File: src/rtl/fetch_if.sv
// Fetch-unit bus bundle: memory read handshake, instruction register handshake, PC redirect.
// master = fetch_unit, slave = memory plus execute stage; no storage or latency of its own.
interface fetch_if #(
  parameter int ADDR_W = 16
);
  logic              en;
  logic              mem_req;
  logic [ADDR_W-1:0] mem_addr;
  logic              mem_ack;
  logic [15:0]       mem_rdata;
  logic              ir_valid;
  logic [15:0]       instr;
  logic [3:0]        codeop;
  logic              ir_ready;
  logic              jmp_take;
  logic [ADDR_W-1:0] jmp_target;
  logic [ADDR_W-1:0] pc;

  modport master (
    input  en, mem_ack, mem_rdata, ir_ready, jmp_take, jmp_target,
    output mem_req, mem_addr, ir_valid, instr, codeop, pc
  );

  modport slave (
    output en, mem_ack, mem_rdata, ir_ready, jmp_take, jmp_target,
    input  mem_req, mem_addr, ir_valid, instr, codeop, pc
  );
endinterface

File: src/rtl/fetch_unit.sv
// LITE-16 fetch sequencer: ack->ir_valid 1 cycle, consume->next mem_req 1 cycle (2 cycles/instr at best).
// Backpressure: without ir_ready the instruction is held and no new request is issued.
module fetch_unit #(
  parameter int                ADDR_W   = 16,
  parameter logic [ADDR_W-1:0] RESET_PC = '0
) (
  input  logic     clk,
  input  logic     rst_n,
  fetch_if.master  bus
);

  typedef enum logic [1:0] {
    IDLE  = 2'd0,
    FETCH = 2'd1,
    HOLD  = 2'd2
  } state_t;

  state_t            state_q, state_d;
  logic [ADDR_W-1:0] pc_q;
  logic [15:0]       instr_q;
  logic              mem_req_c;
  logic              ir_valid_c;
  logic              capture;
  logic              consume;

  always_ff @(posedge clk or negedge rst_n) begin
    if (!rst_n) begin
      state_q <= IDLE;
    end else begin
      state_q <= state_d;
    end
  end

  // An issued request always runs to its ack; en only gates starting a new one.
  always_comb begin
    state_d    = state_q;
    mem_req_c  = 1'b0;
    ir_valid_c = 1'b0;
    capture    = 1'b0;
    consume    = 1'b0;
    case (state_q)
      IDLE: begin
        if (bus.en) state_d = FETCH;
      end
      FETCH: begin
        mem_req_c = 1'b1;
        if (bus.mem_ack) begin
          capture = 1'b1;
          state_d = HOLD;
        end
      end
      HOLD: begin
        ir_valid_c = 1'b1;
        if (bus.ir_ready) begin
          consume = 1'b1;
          state_d = bus.en ? FETCH : IDLE;
        end
      end
      default: state_d = IDLE;
    endcase
  end

  always_ff @(posedge clk or negedge rst_n) begin
    if (!rst_n) begin
      pc_q    <= RESET_PC;
      instr_q <= '0;
    end else begin
      if (capture) instr_q <= bus.mem_rdata;
      // Natural ADDR_W-bit wrap on increment.
      if (consume) pc_q <= bus.jmp_take ? bus.jmp_target : pc_q + {{(ADDR_W-1){1'b0}}, 1'b1};
    end
  end

  assign bus.mem_req  = mem_req_c;
  assign bus.mem_addr = pc_q;
  assign bus.ir_valid = ir_valid_c;
  assign bus.instr    = instr_q;
  assign bus.codeop   = instr_q[15:12];
  assign bus.pc       = pc_q;

endmodule

File: src/flat_wrapper.sv
// flat-port wrapper written by rule: the top's interface ports become plain ports
module fetch_unit_flat 
#(
  parameter int                ADDR_W   = 16,
  parameter logic [ADDR_W-1:0] RESET_PC = '0
)
  (clk, rst_n, bus_en, bus_mem_ack, bus_mem_rdata, bus_ir_ready, bus_jmp_take, bus_jmp_target, bus_mem_req, bus_mem_addr, bus_ir_valid, bus_instr, bus_codeop, bus_pc);
  fetch_if #(.ADDR_W(ADDR_W)) bus_i ();
  input  logic clk;
  input  logic rst_n;
  input wire logic [$bits(bus_i.en)-1:0] bus_en;
  input wire logic [$bits(bus_i.mem_ack)-1:0] bus_mem_ack;
  input wire logic [$bits(bus_i.mem_rdata)-1:0] bus_mem_rdata;
  input wire logic [$bits(bus_i.ir_ready)-1:0] bus_ir_ready;
  input wire logic [$bits(bus_i.jmp_take)-1:0] bus_jmp_take;
  input wire logic [$bits(bus_i.jmp_target)-1:0] bus_jmp_target;
  output wire logic [$bits(bus_i.mem_req)-1:0] bus_mem_req;
  output wire logic [$bits(bus_i.mem_addr)-1:0] bus_mem_addr;
  output wire logic [$bits(bus_i.ir_valid)-1:0] bus_ir_valid;
  output wire logic [$bits(bus_i.instr)-1:0] bus_instr;
  output wire logic [$bits(bus_i.codeop)-1:0] bus_codeop;
  output wire logic [$bits(bus_i.pc)-1:0] bus_pc;
  assign bus_i.en = bus_en;
  assign bus_i.mem_ack = bus_mem_ack;
  assign bus_i.mem_rdata = bus_mem_rdata;
  assign bus_i.ir_ready = bus_ir_ready;
  assign bus_i.jmp_take = bus_jmp_take;
  assign bus_i.jmp_target = bus_jmp_target;
  assign bus_mem_req = bus_i.mem_req;
  assign bus_mem_addr = bus_i.mem_addr;
  assign bus_ir_valid = bus_i.ir_valid;
  assign bus_instr = bus_i.instr;
  assign bus_codeop = bus_i.codeop;
  assign bus_pc = bus_i.pc;
  fetch_unit #(.ADDR_W(ADDR_W), .RESET_PC(RESET_PC)) u_core (.clk(clk), .rst_n(rst_n), .bus(bus_i));
endmodule
File: config.mk
export PLATFORM = asap7
export DESIGN_NAME = fetch_unit_flat
export DESIGN_NICKNAME = d
export VERILOG_FILES = /design/src/rtl/fetch_if.sv /design/src/rtl/fetch_unit.sv /design/src/flat_wrapper.sv
export SDC_FILE = /design/constraint.sdc
export NUM_CORES = 1
export LEC_CHECK = 0
export BUFFER_PORTS_ARGS = -buffer_cell BUFx4_ASAP7_75t_R
export CAP_MARGIN = 20
export CORE_UTILIZATION = 50
export CORNER = TC
export DETAILED_ROUTE_END_ITERATION = 8
export PLACE_DENSITY = 0.85
export REMOVE_ABC_BUFFERS = 1
export SYNTH_ARGS = -nofsm -noshare
export SYNTH_HDL_FRONTEND = slang
export SYNTH_SLANG_ARGS = --single-unit
File: constraint.sdc
# times in ps, capacitances in fF
create_clock -name clk -period 300 [get_ports clk]
set_input_delay 15 -clock clk [delete_from_list [all_inputs] [get_ports clk]]
set_output_delay 15 -clock clk [all_outputs]
set_load 1 [all_outputs]
==> report_table.html <==
<table>
<tr><th>Metric</th><th>Value</th></tr>
<tr><th colspan="2">Yosys</th></tr>
<tr><td>Synth top area share</td><td>43.9%</td></tr>
<tr><td>Fraction of the yosys area taken by sequential cells</td><td>43.9%</td></tr>
<tr><td>Post-synthesis sequential element count</td><td>34</td></tr>
<tr><td>Dominant combinational cell family by area after synthesis</td><td>compound AO/OA/AOI/OAI gates</td></tr>
<tr><td>Largest area contributor in the synthesized netlist</td><td>DFFASRHQNx1_ASAP7_75t_R</td></tr>
<tr><td>Post-synthesis cell area</td><td>29.4 um2</td></tr>
<tr><td>Post-synthesis cell type count</td><td>29</td></tr>
<tr><td>Total number of yosys warnings</td><td>1</td></tr>
<tr><td>Adder-cell share of the synthesized area</td><td>0%</td></tr>
<tr><td>Basic-gate share of the synthesized area counting and, or, nand and nor cells</td><td>20.1%</td></tr>
<tr><td>Post-synthesis area per instance</td><td>0.127 um2</td></tr>
<tr><td>Complex-gate fraction of the synthesized area</td><td>21.2%</td></tr>
<tr><td>Top area cells in the synthesized netlist</td><td>DFFASRHQNx1_ASAP7_75t_R (44%), AO21x1_ASAP7_75t_R (9.5%), BUFx2_ASAP7_75t_R (7.4%)</td></tr>
<tr><td>Post-synthesis instance total</td><td>231</td></tr>
<tr><td>Synthesized-area fraction occupied by xor and xnor cells</td><td>0.596%</td></tr>
<tr><th colspan="2">Detailed routing</th></tr>
<tr><td>Routed wl M3</td><td>340 um</td></tr>
<tr><td>Detail Route M4 WL</td><td>67 um</td></tr>
<tr><td>Number of design-rule violations left by the first detailed-router iteration</td><td>55</td></tr>
<tr><td>Count of nets left with antenna violations after detail routing</td><td>0</td></tr>
<tr><td>Via density</td><td>6.16</td></tr>
<tr><td>DRC errors left</td><td>0</td></tr>
<tr><td>Post-DR wirelength/cell</td><td>1.63 um</td></tr>
<tr><td>Total routed wirelength</td><td>705 um</td></tr>
<tr><td>Via count</td><td>2,661</td></tr>
<tr><td>Drt first pass iters</td><td>4</td></tr>
<tr><td>M2 layer wirelength in the final routing</td><td>223 um</td></tr>
<tr><th colspan="2">Timing</th></tr>
<tr><td>Slew at the pin closest to its max-slew limit</td><td>152 ps</td></tr>
<tr><td>Max frequency</td><td>3580 MHz</td></tr>
<tr><td>Final clock skew</td><td>4.77 ps</td></tr>
<tr><td>Aggregate negative setup slack</td><td>0 ps</td></tr>
<tr><td>Shortest clock period the worst path allows after layout</td><td>279 ps</td></tr>
<tr><td>Number of failing hold endpoints at the final stage</td><td>0</td></tr>
<tr><td>RSZ-0062 raised after global routing</td><td>false</td></tr>
<tr><td>Post-route setup slack</td><td>20.7 ps</td></tr>
<tr><td>Final number of max-transition violations</td><td>0</td></tr>
<tr><td>Fraction of the cycle the final worst path needs</td><td>93.1%</td></tr>
<tr><td>Final setup vio count</td><td>0</td></tr>
<tr><td>Slew Limit Headroom</td><td>52.6%</td></tr>
<tr><th colspan="2">Setup path</th></tr>
<tr><td>CP Buf/Inv Count</td><td>0</td></tr>
<tr><td>Start point of the critical path</td><td>u_core.bus.mem_addr[2]</td></tr>
<tr><td>Largest stage delay, worst path</td><td>75 ps</td></tr>
<tr><td>Critical register-to-register path startpoint</td><td>u_core.bus.mem_addr[2]</td></tr>
<tr><td>Crit path to</td><td>u_core.bus.mem_addr[15]</td></tr>
<tr><td>Reg-to-reg setup timing slack</td><td>21 ps</td></tr>
<tr><td>Critical path data required time</td><td>351 ps</td></tr>
<tr><td>Type of the setup path with the least slack</td><td>flip-flop to flip-flop</td></tr>
<tr><td>Depth of the worst register-to-register path</td><td>4</td></tr>
<tr><td>Arrival time of the worst setup path</td><td>331 ps</td></tr>
<tr><td>Destination of the worst register-to-register timing path</td><td>u_core.bus.mem_addr[15]</td></tr>
<tr><td>Gate family responsible for the most delay along the worst path</td><td>simple AND/OR/NAND/NOR gates</td></tr>
<tr><td>Path length in cells of the critical path</td><td>4</td></tr>
<tr><td>Cell-by-cell trace of the critical path</td><td>OR4x2 &gt; OR4x1 &gt; OR5x1 &gt; AND3x2</td></tr>
<tr><td>Crit path launch type</td><td>flip-flop</td></tr>
<tr><td>Slowest cell on the critical path</td><td>DFFASRHQNx1_ASAP7_75t_R</td></tr>
<tr><td>Maximum fanout along the worst path</td><td>15</td></tr>
<tr><td>Endpoint class of the critical path</td><td>flip-flop</td></tr>
<tr><th colspan="2">Clock tree</th></tr>
<tr><td>Number of gates resized after CTS</td><td>0</td></tr>
<tr><td>Post-CTS setup repair buffer count</td><td>0</td></tr>
<tr><td>Hold Buf Count CTS</td><td>30</td></tr>
<tr><td>Number of buffers inserted during clock tree synthesis</td><td>5</td></tr>
<tr><td>Clock latency at the later pin of the worst-skew pair</td><td>53 ps</td></tr>
<tr><td>Root Driver</td><td>BUFx2_ASAP7_75t_R</td></tr>
<tr><td>Clock transition at path regs</td><td>34 ps</td></tr>
<tr><td>TritonCTS clock tree</td><td>done</td></tr>
<tr><td>Sinks on the clock net</td><td>34</td></tr>
<tr><td>H-tree levels</td><td>2</td></tr>
<tr><td>Buffer depth of the longest clock path</td><td>2</td></tr>
<tr><th colspan="2">GRT</th></tr>
<tr><td>GRT Max-Usage Layer</td><td>M2</td></tr>
<tr><td>Maximum number of pins on one net before global-route repair</td><td>35</td></tr>
<tr><td>M3 Usage GRT</td><td>18.8%</td></tr>
<tr><td>Number of global-route vias before repair</td><td>2,538</td></tr>
<tr><td>Global-route wire length before repair</td><td>1100 um</td></tr>
<tr><td>Total track usage</td><td>9.40%</td></tr>
<tr><td>GR Overflow Total</td><td>0</td></tr>
<tr><td>M2 track demand over resource</td><td>18.9%</td></tr>
<tr><td>Global routing M4 resource utilization</td><td>2.95%</td></tr>
<tr><th colspan="2">Final layout</th></tr>
<tr><td>Most common library cell in the layout ignoring fill and taps</td><td>BUFx4_ASAP7_75t_R</td></tr>
<tr><td>Most frequent cells in the layout</td><td>BUFx4_ASAP7_75t_R (91), BUFx2_ASAP7_75t_R (44), INVx1_ASAP7_75t_R (39)</td></tr>
<tr><td>Final-stage net count</td><td>413</td></tr>
<tr><td>Post-route cell area</td><td>43.4 um2</td></tr>
<tr><td>Share of layout cells above drive strength 1</td><td>43.1%</td></tr>
<tr><td>Layout-stage area growth over the synthesis result</td><td>47.8%</td></tr>
<tr><td>Utilization after layout</td><td>75.5%</td></tr>
<tr><td>Antenna fix cells</td><td>0</td></tr>
<tr><th colspan="2">Die</th></tr>
<tr><td>Height of the chip</td><td>9.67 um</td></tr>
<tr><td>Width of the die</td><td>9.67 um</td></tr>
<tr><td>Full die area</td><td>93.4 um2</td></tr>
<tr><td>Num rows</td><td>28</td></tr>
<tr><td>Starting density of the core</td><td>51.0%</td></tr>
<tr><td>Placeable core region</td><td>57.6 um2</td></tr>
<tr><td>Top-Level Pins</td><td>92</td></tr>
<tr><th colspan="2">Place</th></tr>
<tr><td>Setup slack after placement</td><td>26.9 ps</td></tr>
<tr><td>Final GP Congestion</td><td>0.531</td></tr>
<tr><td>Total of buffers placed on input and output ports</td><td>91</td></tr>
<tr><td>Final HPWL from detailed placement</td><td>502 um</td></tr>
<tr><td>Placed instance area</td><td>39.9 um2</td></tr>
<tr><th colspan="2">Power and ir drop</th></tr>
<tr><td>Internal portion of total power</td><td>506 uW</td></tr>
<tr><td>Worst vdd ir</td><td>3.53 mV</td></tr>
<tr><td>Pwr per Cell Area</td><td>18,100 nW/um2</td></tr>
<tr><td>Relative contribution of sequential cells to total power</td><td>34.9%</td></tr>
<tr><td>Gate power share</td><td>55.1%</td></tr>
<tr><td>Switch share</td><td>35.5%</td></tr>
<tr><td>Net switching component of the power</td><td>279 uW</td></tr>
<tr><td>Clock network power share</td><td>10.0%</td></tr>
<tr><td>Pwr Total</td><td>785 uW</td></tr>
<tr><td>Static Leakage</td><td>0.0323 uW</td></tr>
<tr><th colspan="2">Min path</th></tr>
<tr><td>Launch point of the worst hold path</td><td>bus_jmp_target[5]</td></tr>
<tr><td>Worst hold-check path type</td><td>primary input to flip-flop</td></tr>
<tr><th colspan="2">Job</th></tr>
<tr><td>Total of max-cap violations</td><td>0</td></tr>
<tr><th colspan="2">Run status</th></tr>
<tr><td>Outcome</td><td>finished clean</td></tr>
</table>
==> Yosys cell counts <==
cell type / instances
AOI22x1_ASAP7_75t_R: 1
OR4x1_ASAP7_75t_R: 7
OR3x1_ASAP7_75t_R: 11
BUFx6f_ASAP7_75t_R: 1
BUFx3_ASAP7_75t_R: 1
AND2x2_ASAP7_75t_R: 5
XNOR2x1_ASAP7_75t_R: 1
AO221x1_ASAP7_75t_R: 1
OA211x2_ASAP7_75t_R: 2
AND3x1_ASAP7_75t_R: 7
INVx1_ASAP7_75t_R: 39
AO32x1_ASAP7_75t_R: 9
AOI21x1_ASAP7_75t_R: 2
BUFx2_ASAP7_75t_R: 30
OR5x1_ASAP7_75t_R: 6
AND3x2_ASAP7_75t_R: 1
NAND2x1_ASAP7_75t_R: 3
DFFASRHQNx1_ASAP7_75t_R: 34
OAI22x1_ASAP7_75t_R: 2
OR2x2_ASAP7_75t_R: 1
AO21x1_ASAP7_75t_R: 32
NOR3x1_ASAP7_75t_R: 1
OAI21x1_ASAP7_75t_R: 3
NOR2x1_ASAP7_75t_R: 20
TIEHIx1_ASAP7_75t_R: 1
AO22x1_ASAP7_75t_R: 1
OR4x2_ASAP7_75t_R: 1
AO22x2_ASAP7_75t_R: 1
OA21x2_ASAP7_75t_R: 7
==> power by group through the flow <==
stage          sequential [uW]  combinational [uW]  clock (uW)
5_1_grt                    279                 452        81.7
4_1_cts                    273                 432        78.7
3_5_place_dp               277                 424           0
2_1_floorplan              275                 201           0
6_report                   274                 433        78.2
3_3_place_gp               275                 419           0
==> worst reg2reg max path, stage by stage (launching register included) <==
cell,delay [ps]
DFFASRHQNx1_ASAP7_75t_R,75
OR4x2_ASAP7_75t_R,75
OR4x1_ASAP7_75t_R,59
OR5x1_ASAP7_75t_R,50
AND3x2_ASAP7_75t_R,19
==> routing by layer <==
metal | part of all wire, % | up-vias
M5 | 10 | 0
M3 | 48 | 204
M6 | 0 | 0
M2 | 32 | 1369
M7 | 0 | -
M4 | 9.5 | 73
M1 | - | 1015
==> sequential cells by signal, summed over array words and instances, names as in the netlist <==
| signal | count |
|---|---|
| u_core.state_q | 2 |
| u_core.bus.instr | 16 |
| u_core.bus.mem_addr | 16 |
==> cells by family (layout without fill, tap and decap cells) <==
kind of cell    Yosys count  count (layout)
xor+xnor                  1               1
buf+inv                  71             183
compound gates           61              61
other cells               1              34
simple gates             63              63
flops                    34              34
==> cell type report <==
| class | instances | area (um2) |
|---|---|---|
| clock buffers | 6 | 0.539 |
| clock inverters | 2 | 0.146 |
| fillers | 305 | 14.1 |
| inverters | 39 | 1.71 |
| multi-input cells | 125 | 12.3 |
| flip-flops and latches | 34 | 12.9 |
| well taps | 56 | 1.63 |
| tie cells | 34 | 1.49 |
| repair buffers | 136 | 12.7 |
==> worst min-delay path by stage <==
stage,slack [ps],endpoint,depth (start not counted)
finish,3,u_core.bus.mem_addr[5],3
floorplan,-6,u_core.bus.instr[0],0
global route,0.1,u_core.bus.instr[6],3
global placement,35,u_core.bus.mem_addr[6],1
detailed placement,34,u_core.bus.mem_addr[6],1
CTS,0.1,u_core.bus.instr[14],3
==> stage by stage <==
step	instances	hold slack, ps
2_1_floorplan	232	-6.16
3_3_place_gp	385	34.5
3_5_place_dp	385	34.4
4_1_cts	423	0.139
5_1_grt	432	0.140
6_report	432	2.75
Note: power is estimated with default switching activity, not from simulation.
